===== config.mk =====
export PLATFORM = asap7
export DESIGN_NAME = adder_bist_controller
export DESIGN_NICKNAME = d
export VERILOG_FILES = /design/src/rtl/adder_bist_pkg.sv /design/src/rtl/adder_bist_controller_golden.sv /design/src/rtl/adder_bist_controller.sv
export SDC_FILE = /design/constraint.sdc
export NUM_CORES = 1
export LEC_CHECK = 0
export BUFFER_PORTS_ARGS = -buffer_cell BUFx4_ASAP7_75t_R
export CELL_PAD_IN_SITES_DETAIL_PLACEMENT = 1
export CELL_PAD_IN_SITES_GLOBAL_PLACEMENT = 2
export CORE_ASPECT_RATIO = 0.75
export CORE_UTILIZATION = 37
export CORNER = BC
export DETAILED_ROUTE_END_ITERATION = 6
export GPL_TIMING_DRIVEN = 0
export PLACE_DENSITY = 0.88
export SLEW_MARGIN = 10
export SYNTH_ARGS = -nofsm -noshare
export SYNTH_HDL_FRONTEND = slang
export SYNTH_SLANG_ARGS = --single-unit

===== constraint.sdc =====
# times in ps, capacitances in fF
create_clock -name clk -period 300 [get_ports clk]
set_input_delay 75 -clock clk [delete_from_list [all_inputs] [get_ports clk]]
set_output_delay 75 -clock clk [all_outputs]
set_load 3 [all_outputs]

===== src/rtl/adder_bist_pkg.sv =====
// Shared types and sizes for the 2-bit adder self-check controller.
`timescale 1ns/1ps
package adder_bist_pkg;

    typedef enum logic [2:0] {
        IDLE   = 3'd0,
        DRIVE  = 3'd1,
        SETTLE = 3'd2,
        CHECK  = 3'd3,
        DONE   = 3'd4
    } bist_state_t;

    localparam int VEC_COUNT = 16;
    localparam int VEC_IDX_W = 4;
    localparam int RES_W     = 3;

endpackage


===== src/rtl/adder_bist_controller_golden.sv =====
// Reference 2-bit adder: expected {co,s1,s0} for the operands encoded in vec_idx.
`timescale 1ns/1ps
module adder_golden_2bit
    import adder_bist_pkg::*;
(
    input  logic [VEC_IDX_W-1:0] vec_idx,
    output logic [RES_W-1:0]     sum
);

    assign sum = {1'b0, vec_idx[3:2]} + {1'b0, vec_idx[1:0]};

endmodule


===== src/rtl/adder_bist_controller.sv =====
// Sweeps all 16 operand pairs into a 2-bit adder and checks each result against a golden sum.
// Optional first-failure capture ports are built when ADDER_BIST_FIRST_FAIL_EN is defined.
//
// state  | meaning
// IDLE   | waiting for start; results of the last sweep held
// DRIVE  | operand registers load from vec_idx on exit
// SETTLE | operands held while the adder settles (SETTLE_CYCLES cycles)
// CHECK  | adder result compared with the golden sum
// DONE   | sweep over; done pulse, pass and cleared operands issued on exit
`timescale 1ns/1ps
module adder_bist_controller
    import adder_bist_pkg::*;
#(
    parameter int SETTLE_CYCLES = 1,
    parameter int ERR_CNT_W     = 5
) (
    input  logic                 clk,
    input  logic                 rst_n,
    input  logic                 start,
    output logic                 a0,
    output logic                 a1,
    output logic                 b0,
    output logic                 b1,
    input  logic                 s0,
    input  logic                 s1,
    input  logic                 co,
    output logic                 busy,
    output logic                 done,
    output logic                 pass,
    output logic [ERR_CNT_W-1:0] err_cnt,
    output logic [VEC_IDX_W-1:0] vec_idx
`ifdef ADDER_BIST_FIRST_FAIL_EN
    ,
    output logic [VEC_IDX_W-1:0] first_fail_vec,
    output logic [RES_W-1:0]     first_fail_got
`endif
);

    localparam int TMR_W = (SETTLE_CYCLES > 2) ? $clog2(SETTLE_CYCLES) : 1;
    localparam logic [TMR_W-1:0]     SETTLE_LOAD = TMR_W'(SETTLE_CYCLES - 1);
    localparam logic [VEC_IDX_W-1:0] LAST_VEC    = VEC_IDX_W'(VEC_COUNT - 1);

    bist_state_t        state, state_nxt;
    logic [TMR_W-1:0]   settle_tmr;
    logic [RES_W-1:0]   golden_sum;
    logic [RES_W-1:0]   result;
    logic               mismatch;
    logic               last_vec;
    logic               err_sat;

    adder_golden_2bit u_golden (
        .vec_idx (vec_idx),
        .sum     (golden_sum)
    );

    assign result   = {co, s1, s0};
    assign mismatch = (result != golden_sum);
    assign last_vec = (vec_idx == LAST_VEC);
    assign err_sat  = &err_cnt;

    always_ff @(posedge clk or negedge rst_n) begin
        if (!rst_n) begin
            state <= IDLE;
        end else begin
            state <= state_nxt;
        end
    end

    always_comb begin
        state_nxt = state;
        case (state)
            IDLE:    if (start) state_nxt = DRIVE;
            DRIVE:   state_nxt = SETTLE;
            SETTLE:  if (settle_tmr == '0) state_nxt = CHECK;
            CHECK:   state_nxt = last_vec ? DONE : DRIVE;
            DONE:    state_nxt = IDLE;
            default: state_nxt = IDLE;
        endcase
    end

`ifdef ADDER_BIST_FIRST_FAIL_EN
    logic first_fail_seen;
`endif

    always_ff @(posedge clk or negedge rst_n) begin
        if (!rst_n) begin
            {a1, a0, b1, b0} <= '0;
            settle_tmr       <= '0;
            busy             <= 1'b0;
            done             <= 1'b0;
            pass             <= 1'b0;
            err_cnt          <= '0;
            vec_idx          <= '0;
`ifdef ADDER_BIST_FIRST_FAIL_EN
            first_fail_seen  <= 1'b0;
            first_fail_vec   <= '0;
            first_fail_got   <= '0;
`endif
        end else begin
            done <= 1'b0;
            case (state)
                IDLE: begin
                    if (start) begin
                        vec_idx         <= '0;
                        err_cnt         <= '0;
                        pass            <= 1'b0;
                        busy            <= 1'b1;
`ifdef ADDER_BIST_FIRST_FAIL_EN
                        first_fail_seen <= 1'b0;
                        first_fail_vec  <= '0;
                        first_fail_got  <= '0;
`endif
                    end
                end
                DRIVE: begin
                    {a1, a0, b1, b0} <= vec_idx;
                    settle_tmr       <= SETTLE_LOAD;
                end
                SETTLE: begin
                    if (settle_tmr != '0) settle_tmr <= settle_tmr - 1'b1;
                end
                CHECK: begin
                    if (mismatch) begin
                        if (!err_sat) err_cnt <= err_cnt + 1'b1;
`ifdef ADDER_BIST_FIRST_FAIL_EN
                        if (!first_fail_seen) begin
                            first_fail_seen <= 1'b1;
                            first_fail_vec  <= vec_idx;
                            first_fail_got  <= result;
                        end
`endif
                    end
                    // index stops at the last vector; no wrap inside a sweep
                    if (!last_vec) vec_idx <= vec_idx + 1'b1;
                end
                DONE: begin
                    done             <= 1'b1;
                    pass             <= (err_cnt == '0);
                    busy             <= 1'b0;
                    {a1, a0, b1, b0} <= '0;
                end
                default: ;
            endcase
        end
    end

endmodule


## Word level (Yosys, flattened, before mapping)

Index checks and enable logic that the tools add are counted.

| storage, ports and cells | value |
|---|---|
| flip-flop bits (word level) | 20 |
| bits in latches | 0 |
| memory bits (writable) | 0 |
| ROM bits | 0 |
| output and inout port bits | 16 |
| memories | 0 |

| cells by class | value |
|---|---|
| add/sub/neg operators | 4 |
| multiply operators | 0 |
| divide/modulo/power cells | 0 |
| magnitude comparators | 0 |
| equal/unequal tests | 11 |
| shifts and indexed selects | 0 |
| muxes and demuxes | 22 |
| bitwise logic cells | 0 |
| reduce and logical (&&, ||, !) cells | 11 |

Operators by type and width:

| kind | count |
|---|---|
| 5-bit two-way mux | 3 |
| 1-bit one-hot mux with 2 select lines | 7 |
| 3-bit one-hot mux with 4 select lines | 1 |
| 2-bit != test (second input constant) | 5 |
| 5-bit one-hot mux with 2 select lines | 1 |
| 3-bit two-way mux | 3 |
| 4-bit two-way mux | 2 |
| 4-bit one-hot mux with 2 select lines | 1 |
| 2-bit nonzero test | 4 |
| 3-bit by 2-bit equality test with 1-bit output (second input constant) | 2 |
| 5-bit by 1-bit adder with 5-bit output (second input constant) | 1 |
| 5-bit zero test | 1 |
| 5-bit AND reduction | 1 |
| 4-bit by 1-bit adder with 4-bit output (second input constant) | 1 |
| 4-bit equality test (second input constant) | 1 |
| 1-bit two-way mux | 4 |
| 2-bit AND reduction | 2 |
| 4-bit AND reduction | 1 |
| 2-bit by 2-bit adder with 3-bit output | 1 |
| 3-bit by 1-bit equality test with 1-bit output (second input constant) | 1 |
| 3-bit equality test (second input constant) | 1 |
| 3-bit zero test | 1 |
| 3-bit != test | 1 |
| 3-bit AND reduction | 1 |
| 1-bit subtractor (second input constant) | 1 |

## Depth between registers and ports, before layout

Gate-level depths: netlist of the first run.

| logic depth | value |
|---|---|
| word-level depth | 4 |
| gate-level depth with buffers | 7 |
| mapped depth without buffers | 7 |

## Modules after synthesis

A second synthesis of the first run with hierarchy kept.

| unflattened totals | value |
|---|---|
| cell total of the unflattened synthesis | 117 |
| area, all modules | 16.490 um2 |

By module, submodules not included:

| module | times used | cells each | area each (um2) | seq. area each (um2) |
|---|---|---|---|---|
| adder_bist_controller | 1 | 112 | 15.936 | 7.203 |
| adder_golden_2bit | 1 | 5 | 0.554 | 0.000 |

## Worst setup path before layout of the first run

Ideal clock, no wire load.

| timing path | value |
|---|---|
| path kind | register -> register |
| start point | reg vec_idx[3] |
| end point | reg err_cnt[1] |
| setup time | 14.9 ps |
| arrival time | 226.3 ps |
| required time | 285.1 ps |
| path slack | 58.8 ps |
| stages on the path, launching flop included | 8 |
| path buffers | 0 |
| cell sequence | DFFASRHQNx1 -> INVx1 -> FAx1 -> XOR2x2 -> AND2x2 -> AOI221x1 -> NOR2x1 -> AO221x2 |

| between the ends | value |
|---|---|
| longest elaborated chain between the ends | 4 |

RTL lines:

| item | line | text |
|---|---|---|
| from (decl) | adder_bist_controller.sv:31 | `output logic [VEC_IDX_W-1:0] vec_idx` |
| from (signal assigned) | adder_bist_controller.sv:134 | `if (!last_vec) vec_idx <= vec_idx + 1'b1;` |
| 2-bit by 2-bit adder with 3-bit output | adder_bist_controller_golden.sv:10 | `assign sum = {1'b0, vec_idx[3:2]} + {1'b0, vec_idx[1:0]};` |
| 3-bit != test | adder_bist_controller.sv:57 | `assign mismatch = (result != golden_sum);` |
| 2-bit != test (no source line) | - |  |
| 4-bit AND reduction (no source line) | - |  |
| to (signal assigned) | adder_bist_controller.sv:124 | `if (!err_sat) err_cnt <= err_cnt + 1'b1;` |
| to (decl) | adder_bist_controller.sv:30 | `output logic [ERR_CNT_W-1:0] err_cnt,` |

Every way passes these cells.
A chain may end at the register's enable or synchronous reset.

## Final worst setup path of the first run

Ends and elaborated chain as after synthesis.

==> run metrics, run 1 <==
result of the run=completed; Tightest Pin Transition=55.7 ps; number of instances in the placed design=178; sort of element at the start of the critical path=register; cells after synthesis=99; most used flip-flop cell after synthesis=DFFASRHQNx1; most frequent cells after synthesis=19 x DFFASRHQNx1, 19 x INVx1, 6 x AND2x2, 6 x AND3x1; switching part of the total power=40.6%; M2 wire length=117 um; number of buffers inserted for hold repair after clock tree synthesis=0; RSZ-0062 raised after global routing=false; Critical Path RT=321 ps; maximum achievable frequency=3.99 GHz; leading cell types by total area after synthesis=DFFASRHQNx1 48%, INVx1 5.6%, OA22x2 3.9%; max-cap viol count=0; power density over cell area=27,200 nW/um2; final net count=150; global-route wire length before repair=485 um; M4 wire len=20 um; reg2reg setup slack=49 ps; Rel. slew slack=82.6%; Critical R2R Launch=vec_idx[3]; post-synthesis instance area=14.9 um2; drt wl/cell=1.54 um; Port Buffers=21; antenna violation net count after detailed routing=0; final setup fails=0; Yosys top cell area share=48.2%; post-synthesis cell type with the largest combined area=DFFASRHQNx1; Layout Skew=2.92 ps; number of top-level design ports=22; number of DRC violations after detailed routing=0; share of flip-flops with an asynchronous set or reset=100%; net switching power of the design=215 uW; number of stages on the worst hold path=1; minimum clock period=251 ps; Layout Area Growth over Synthesis=30.4%; # Post-CTS Setup Buffers=0; overall track demand over capacity in global routing=5.30%; Crit path arrival time=272 ps; post-synthesis area per instance=0.151 um2; Pint=315 uW; maximum level of the CTS H-tree=1; GRT overflow=0; source-to-sink clock delay at the later pin of the worst-skew pair=34 ps; TritonCTS clock tree=built; Worst IR Drop VDD=4410 uV; fill cell total of the finished layout=277; final hold violations=0; main combinational cell family by area after synthesis=compound AO/OA/AOI/OAI gates; final clock period utilization by the worst path=83.6%; synth warn=1; wirelength, routed=281 um; GP Congestion=0.501; critical path class=reg -> reg; Iteration-0 DRC Markers=60; synthesized-area fraction occupied by adder cells=1.37%; DR vias=1,076; overall power after layout=530 uW; sequential fraction of design power=32.4%; Root Driver=BUFx2; post-cts repair resize count=0; summed area of non-filler cells in the final layout=19.5 um2; placed wire-length estimate after detailed placement=226 um; sequential share of the synthesized area=48.2%; number of synthesized register bits=19; horizontal extent of the die=9.34 um; First-pass DRT Iterations=2; vertical die dimension=7.50 um; class of the most critical hold timing path=reg -> reg; pin count of the biggest net entering global routing=20; layout cell share with drive strength beyond 1=33.1%; simple-gate portion of the synthesized area=15.1%; xor-xnor portion of the synthesized cell area=5.46%; clock tree buffer depth=2; total clock buffers created by CTS=3; category of the worst setup path capture point=register; endpoint of the worst register-to-register path=err_cnt[1]; fraction of the mapped netlist area in compound gates=22.9%; library cells used by synthesis=30; clock sink total=19; Clk pin slew, worst setup/hold paths=25 ps; total count of max-transition violations in the final report=0; source of the worst hold timing path=busy; number of diodes=0; count of cells along the worst register-to-register path=7; total cell area at the placement stage=19.0 um2; starting utilization of the core area=38.0%; share of total power in combinational logic=55.1%; vias per cell=5.91; clock share of power=12.6%; Total Negative Setup Slacks=0 ps; Leak Pwr=0.00928 uW; hold endpoint=busy; fin util=49.5%; final instance count without filler cells=182; via count of the first global-routing pass=1,070; Core Footprint=39.4 um2; total length of routed M3 wires=132 um; number of placement rows=20; Max FO, Critical Path=7; Die ar.=70.1 um2
how the worst max path moves through the flow:
stage	cells after the start	slack [ps]	end	from
final	7	49	err_cnt[1]	vec_idx[3]
after global routing	7	42	err_cnt[1]	vec_idx[3]
after CTS	7	49	err_cnt[1]	vec_idx[3]
after detailed placement	7	53	err_cnt[1]	vec_idx[3]
after global placement	7	58	err_cnt[1]	vec_idx[2]
after floorplan	7	59	err_cnt[1]	vec_idx[3]
logic make-up after synthesis:
group,count (synthesis)
buffers and inverters,21
and+or+nand+nor,25
DFF,19
xor gates and xnor gates,5
AOI/OAI and AO/OA,27
other,1
adders and majority gates,1
layout by cell type (no fill, tap or decap), drive strengths merged, types with 6 or more instances in the layout:
cell | netlist | final
AND2 | 6 | 6
AND3 | 6 | 6
DFFASRHQN | 19 | 19
TIEHI | 1 | 19
INV | 21 | 21
BUF | 0 | 25
registers in the layout, summed over array words and instances, names as in the netlist:
| name | count |
|---|---|
| pass | 1 |
| a0 | 1 |
| err_cnt | 5 |
| vec_idx | 4 |
| busy | 1 |
| state | 3 |
| b1 | 1 |
| done | 1 |
| a1 | 1 |
| b0 | 1 |
power groups by stage:
stage               sequential (uW)  clock [uW]  combinational (uW)
finish                          171        66.6                 292
detailed placement              174           0                 294
global placement                173           0                 289
global route                    175        70.1                 305
floorplan                       167           0                 228
CTS                             172        67.4                 294
worst max-delay path, cell delays in order, from the launching register on:
cell	delay, ps
DFFASRHQNx1	56
INVx1	22
FAx1	38
XOR2x2	27
AND2x2	14
AOI221x1	30
NOR2x1	22
AO221x2	27
area by class of cell:
class	instances	area [um2]	share of cell area (%)
Multi-Input combinational cell	58	6.71	34.4
Tie cell	19	0.831	4.26
Inverter	21	0.991	5.09
Sequential cell	19	7.20	36.9
Timing Repair Buffer	21	2.14	11.0
Clock buffer	4	0.452	2.32
Tap cell	40	1.17	5.98
metal layers:
| metal | global-route usage [%] | part of all wire, % | vias up |
|---|---|---|---|
| M7 | 0 | 0 | - |
| M4 | 1.64 | 7.1 | 14 |
| M2 | 11.9 | 42 | 621 |
| M5 | 2.20 | 3.6 | 0 |
| M3 | 10.3 | 47 | 41 |
| M1 | - | - | 400 |
| M6 | 0 | 0 | 0 |
per-stage QoR:
| stage | hold slack, ps | setup slack [ps] |
|---|---|---|
| final | 40.7 | 49.3 |
| after global routing | 40.2 | 41.6 |
| after CTS | 40.6 | 48.9 |
| after detailed placement | 40.2 | 52.8 |
| after global placement | 39.3 | 58.0 |
| after floorplan | 38.1 | 58.8 |
Power figures use the tool's default switching activity.
==> run 2: changes to the inputs <==
ABC_AREA = 1   (was unset)
CORE_UTILIZATION = 39   (was 37)
PLACE_DENSITY = 0.89   (was 0.88)
clock period = 240 ps   (was 300 ps; I/O delays follow)
==> run 2 against run 1 <==
Compared with the run above: utilization increased by 2.8 points; clock skew grew 0.52 ps; combinational power is 100% higher; cell area up 22%; hold slack got worse by 15 ps; clock power up 25%; die area up 15%; largest cell class is now multi-input combinational cells; highest routed layer unchanged.
==> run metrics, run 2 <==
GRT overflow=0 (unchanged); setup slack after placement=4.95 ps (-47.8 ps); top library cells by usage in the layout, fill and taps aside=21 x BUFx4, 19 x INVx1, 19 x DFFASRHQNx1, 19 x TIEHIx1; register ranked first by flip-flop count=err_cnt; Top Registers=err_cnt (5), vec_idx (4), state (3); vias per cell=5.57 (-5.8%); share of total power in combinational logic=67.1% (+12 points); cells after synthesis=124 (+25%); post-synthesis cell type with the largest combined area=DFFASRHQNx1; clock sink total=19 (unchanged); # Post-CTS Setup Buffers=0 (unchanged); combined buffer and inverter count along the critical path=2 (+1); wirelength, routed=329 um (+17%); cell with the largest stage delay on the worst path=DFFASRHQNx1; Layout Skew=3.44 ps (+0.521 ps); final net count=178 (+19%); category of the worst setup path capture point=register; switching part of the total power=45.5% (+4.9 points); First-pass DRT Iterations=2 (unchanged); power density over cell area=37,300 nW/um2 (+37%); DR vias=1,181 (+9.8%); Critical Path RT=263 ps (-58 ps); starting utilization of the core area=41.6% (+3.6 points); number of DRC violations after detailed routing=0 (unchanged); layout cell share with drive strength beyond 1=34.7% (+1.6 points); TritonCTS clock tree=built; sort of element at the start of the critical path=register; antenna violation net count after detailed routing=0 (unchanged); Total Negative Setup Slacks=0 ps (unchanged); horizontal extent of the die=10.0 um (+7.4%); Max FO, Critical Path=6 (-1); placed wire-length estimate after detailed placement=280 um (+24%); GP Congestion=0.501 (-0.14%); clock tree buffer depth=2 (unchanged); global-route wire length before repair=558 um (+15%); net switching power of the design=403 uW (+87%); most frequent cells after synthesis=19 x DFFASRHQNx1, 19 x INVx1, 8 x NAND2x2, 8 x OAI21x1; vertical die dimension=8.02 um (+6.9%); pin count of the biggest net entering global routing=20 (unchanged); class of the most critical hold timing path=in -> async; leading cell types by total area after synthesis=DFFASRHQNx1 38%, NAND2x2 6.2%, NAND3x1 6.0%; Pint=482 uW (+53%); via count of the first global-routing pass=1,183 (+11%); maximum level of the CTS H-tree=1 (unchanged); drt wl/cell=1.55 um (+0.51%); Final Worst Setup Slack=11.3 ps (-37.9 ps); minimum clock period=229 ps (-22.1 ps); cell family with most CP delay=flip-flops; Port Buffers=21 (unchanged); Die ar.=80.4 um2 (+15%); ordered cell list for the critical path=INVx1 > FAx1 > XNOR2x2 > NOR3x2 > NAND2x2 > INVx5 > OAI21x1 > NAND2x2; Iteration-0 DRC Markers=26 (-57%); total count of max-transition violations in the final report=0 (unchanged); max-cap viol count=0 (unchanged); number of top-level design ports=22 (unchanged); RSZ-0062 raised after global routing=false; number of diodes=0 (unchanged); share of flip-flops with an asynchronous set or reset=100% (unchanged); Root Driver=BUFx2; synth warn=1 (unchanged); Clk pin slew, worst setup/hold paths=26 ps (about the same); critical path class=reg -> reg; most frequent standard cell in the layout excluding fill and tap cells=BUFx4; total clock buffers created by CTS=3 (unchanged); number of buffers inserted for hold repair after clock tree synthesis=0 (unchanged); source-to-sink clock delay at the later pin of the worst-skew pair=35 ps (about the same); Rel. slew slack=81.5% (-1.1 points); Tightest Pin Transition=59.1 ps (+3.44 ps); clock share of power=9.4% (-3.2 points); CP most frequent cell=NAND2x2; final hold violations=0 (unchanged); result of the run=completed; sequential share of the synthesized area=38.2% (-10 points); maximum achievable frequency=4.37 GHz (+9.6%); Core Footprint=45.3 um2 (+15%); Largest register FFs=5 (unchanged); post-synthesis area per instance=0.152 um2 (+0.64%); Layout Area Growth over Synthesis=25.9%; Yosys top cell area share=38.2% (-10 points); final setup fails=0 (unchanged); sequential fraction of design power=23.4% (-9.0 points); number of placement rows=21 (+5.0%); Leak Pwr=0.0122 uW (+31%); Worst IR Drop VDD=9460 uV (+110%); post-synthesis instance area=18.8 um2 (+26%); Crit path arrival time=252 ps (-20 ps); number of synthesized register bits=19 (unchanged); overall track demand over capacity in global routing=5.32% (+0.015 points); crit-path max cell delay=54 ps (-2 ps); final clock period utilization by the worst path=95.3% (+12 points); post-cts repair resize count=0 (unchanged); most used flip-flop cell after synthesis=DFFASRHQNx1; library cells used by synthesis=29 (-3.3%)
## run 2: layer usage
layer  vias up  part of all wire [%]  routed length (um)  GRT usage (%)
M7           -                     0                   0              0
M6           0                     0                   0              0
M5           0                   2.7                   9          0.989
M4          14                   6.7                  22           2.54
M3          46                    48                 158           10.4
M2         660                    42                 139           12.1
M1         461                     -                   -              -
## run 2: power by group through the flow
| stage | registers, uW | logic, uW | clock network, uW |
|---|---|---|---|
| 5_1_grt | 210 | 619 | 87.9 |
| 2_1_floorplan | 211 | 474 | 0 |
| 3_3_place_gp | 213 | 573 | 0 |
| 3_5_place_dp | 215 | 582 | 0 |
| 4_1_cts | 212 | 583 | 85.0 |
| 6_report | 207 | 594 | 83.4 |
## run 2: cell type report
class	count	area, um2
tap	42	1.22
sequential	19	7.20
fill	310	21.6
timing repair buffer	24	2.41
clock buffer	4	0.452
buffer	6	0.744
tie	19	0.831
inverter	23	1.11
multi-input combinational	75	9.74
## run 2: final timing paths
check                                 from          to  slack, ps  cells after the start
min in group clk                        a1          a1         47                      2
worst max register to register  vec_idx[1]  err_cnt[4]         11                      8
worst max-delay path            vec_idx[1]  err_cnt[4]         11                      8
max in group asynchronous            rst_n  err_cnt[2]        201                      1
worst min register to register          a1          a1         47                      2
worst min-delay path                 rst_n          a1         26                      1
## run 2: cells by family (layout without fill, tap and decap cells)
family / count (synthesis) / after routing / share of synthesized area (%)
AND/OR/NAND/NOR: 43 / 43 / 29.1
buffers and inverters: 29 / 57 / 9.83
AO/OA/AOI/OAI: 24 / 24 / 15.5
flip-flops: 19 / 19 / 38.2
XOR/XNOR: 7 / 7 / 6.04
adder cells (fa/ha/maj): 1 / 1 / 1.08
other: 1 / 19 / 0.232
## run 2: per-stage QoR
step	std cells	utilization (%)	cell area (um2)	power, uW	hold slack [ps]
after floorplan	142	-	19.6	685	42.5
after global placement	205	50.7	23.0	786	43.7
after detailed placement	205	50.7	23.0	797	44.9
after CTS	209	51.7	23.4	880	26.8
after global routing	212	52.3	23.7	917	25.8
final	212	52.3	23.7	884	26.2
==> run 3: changes to the inputs <==
CORE_UTILIZATION = 42   (was 39)
PLACE_DENSITY = 0.94   (was 0.89)
SLEW_MARGIN = 40   (was 10)
clock period = 280 ps   (was 240 ps; I/O delays follow)
==> run 3 against run 2 <==
Compared with the run above: hold slack better by 11 ps; cell area shrank 1.1%; highest routed layer unchanged; power is 15% lower; non-clock buffer count decreased by 3; wire length fell by 0.30%; sequential cell count unchanged; critical path depth unchanged; clock power down 13%; utilization rose by 1.6 points.
==> run metrics, run 3 (same netlist as run 2, synthesis figures left out) <==
Iteration-0 DRC Markers=20 (-23%); Layout Area Growth over Synthesis=24.5%; final hold violations=0 (unchanged); top library cells by usage in the layout, fill and taps aside=21 x BUFx4, 19 x INVx1, 19 x DFFASRHQNx1, 19 x TIEHIx1; Total Negative Setup Slacks=0 ps (unchanged); total clock buffers created by CTS=3 (unchanged); global-route wire length before repair=567 um (+1.6%); TritonCTS clock tree=built; Crit path arrival time=260 ps (+8 ps); Leak Pwr=0.0119 uW (-2.2%); total length of routed M3 wires=170 um (+7.6%); Largest register FFs=5 (unchanged); Layout Skew=2.46 ps (-0.977 ps); overall track demand over capacity in global routing=5.76% (+0.44 points); layout cell share with drive strength beyond 1=33.5% (-1.2 points); result of the run=completed; fill cell total of the finished layout=301 (-2.9%); Root Driver=BUFx2; clock tree buffer depth=2 (unchanged); most frequent standard cell in the layout excluding fill and tap cells=BUFx4; Critical Path RT=304 ps (+40 ps); power density over cell area=31,900 nW/um2 (-15%); RSZ-0062 raised after global routing=false; vias per cell=5.60 (+0.58%); class of the most critical hold timing path=in -> async; Die ar.=75.9 um2 (-5.6%); sort of element at the start of the critical path=register; number of placement rows=21 (unchanged); final setup fails=0 (unchanged); GP Congestion=0.510 (+1.9%); M2 wire length=131 um (-5.8%); # Post-CTS Setup Buffers=0 (unchanged); Clk pin slew, worst setup/hold paths=25 ps (about the same); number of diodes=0 (unchanged); DR vias=1,171 (-0.85%); minimum clock period=237 ps (+8.08 ps); vertical die dimension=7.80 um (-2.7%); M4 wire len=11 um (-50%); final net count=175 (-1.7%); max-cap viol count=0 (unchanged); post-cts repair resize count=0 (unchanged); number of buffers inserted for hold repair after clock tree synthesis=0 (unchanged); First-pass DRT Iterations=4 (+2); pin count of the biggest net entering global routing=20 (unchanged); clock sink total=19 (unchanged); summed area of non-filler cells in the final layout=23.4 um2 (-1.1%); starting utilization of the core area=43.3% (+1.8 points); placed wire-length estimate after detailed placement=274 um (-1.9%); category of the worst setup path capture point=register; horizontal extent of the die=9.73 um (-2.9%); maximum level of the CTS H-tree=1 (unchanged); Worst IR Drop VDD=7460 uV (-21%); antenna violation net count after detailed routing=0 (unchanged); number of DRC violations after detailed routing=0 (unchanged); drt wl/cell=1.57 um (+1.1%); GRT overflow=0 (unchanged); maximum achievable frequency=4.22 GHz (-3.4%); Core Footprint=43.5 um2 (-4.1%); total count of max-transition violations in the final report=0 (unchanged); total cell area at the placement stage=23.0 um2 (unchanged); register ranked first by flip-flop count=err_cnt; Port Buffers=21 (unchanged); source-to-sink clock delay at the later pin of the worst-skew pair=34 ps (about the same); number of top-level design ports=22 (unchanged); Rel. slew slack=81.5% (about the same); Tightest Pin Transition=59.3 ps (+0.203 ps); wirelength, routed=328 um (-0.30%); Top Registers=err_cnt (5), vec_idx (4), state (3); critical path class=reg -> reg; via count of the first global-routing pass=1,270 (+7.4%); Max FO, Critical Path=6 (unchanged); final clock period utilization by the worst path=84.6% (-11 points)
==> run 3: cell types whose count changed in the layout (fill, tap and decap cells not counted), sizes merged <==
cell | previous run | this run
BUF | 34 | 31
==> run 3: layer usage <==
| metal | track usage (%) | up-vias | share of wire [%] |
|---|---|---|---|
| M7 | 0 | - | 0 |
| M6 | 0 | 0 | 0 |
| M5 | 2.11 | 0 | 4.6 |
| M4 | 0.938 | 18 | 3.4 |
| M3 | 12.4 | 34 | 52 |
| M2 | 12.5 | 664 | 40 |
| M1 | - | 455 | - |
==> run 3: worst paths after layout <==
check                           startpoint          to  slack (ps)  depth (start not counted)
worst max-delay path            vec_idx[3]  err_cnt[4]          43                          8
worst min-delay path                 rst_n        done          37                          1
worst max register to register  vec_idx[3]  err_cnt[4]          43                          8
worst min register to register  vec_idx[1]  vec_idx[1]          45                          1
max in group asynchronous            rst_n  err_cnt[0]         231                          1
min in group clk                vec_idx[1]  vec_idx[1]          45                          1
==> run 3: metrics by stage <==
stage / util [%] / setup slack (ps) / std cells / hold WS (ps) / power, uW
after floorplan: - / 52.3 / 142 / 42.5 / 587
after global placement: 52.9 / 48.9 / 205 / 44.0 / 674
after detailed placement: 52.9 / 46.1 / 205 / 44.9 / 682
final: 53.9 / 43.2 / 209 / 36.8 / 747
after CTS: 53.9 / 42.4 / 209 / 37.2 / 755
after global routing: 53.9 / 33.0 / 209 / 36.1 / 776
==> run 3: final cells by class <==
| type | count | area [um2] | area share (%) |
|---|---|---|---|
| clock buffers | 4 | 0.452 | 1.93 |
| inverters | 23 | 1.11 | 4.73 |
| tie cells | 19 | 0.831 | 3.54 |
| multi-input cells | 75 | 9.74 | 41.5 |
| repair buffers | 21 | 2.14 | 9.14 |
| plain buffers | 6 | 0.744 | 3.17 |
| well taps | 42 | 1.22 | 5.22 |
| flip-flops and latches | 19 | 7.20 | 30.7 |
==> run 3: where the power goes <==
part | total (uW) | internal, uW | switching, uW
Combinational | 494 | 219 | 275
Sequential | 181 | 146 | 34.7
Clock | 72.3 | 38.7 | 33.6
==> run 3: worst max-delay path: stages, from the launching register on <==
cell         delay (ps)
DFFASRHQNx1          57
INVx1                26
FAx1                 41
XNOR2x2              34
NOR3x2               11
NAND2x2              19
INVx5                12
OAI21x1              11
NAND2x2              11
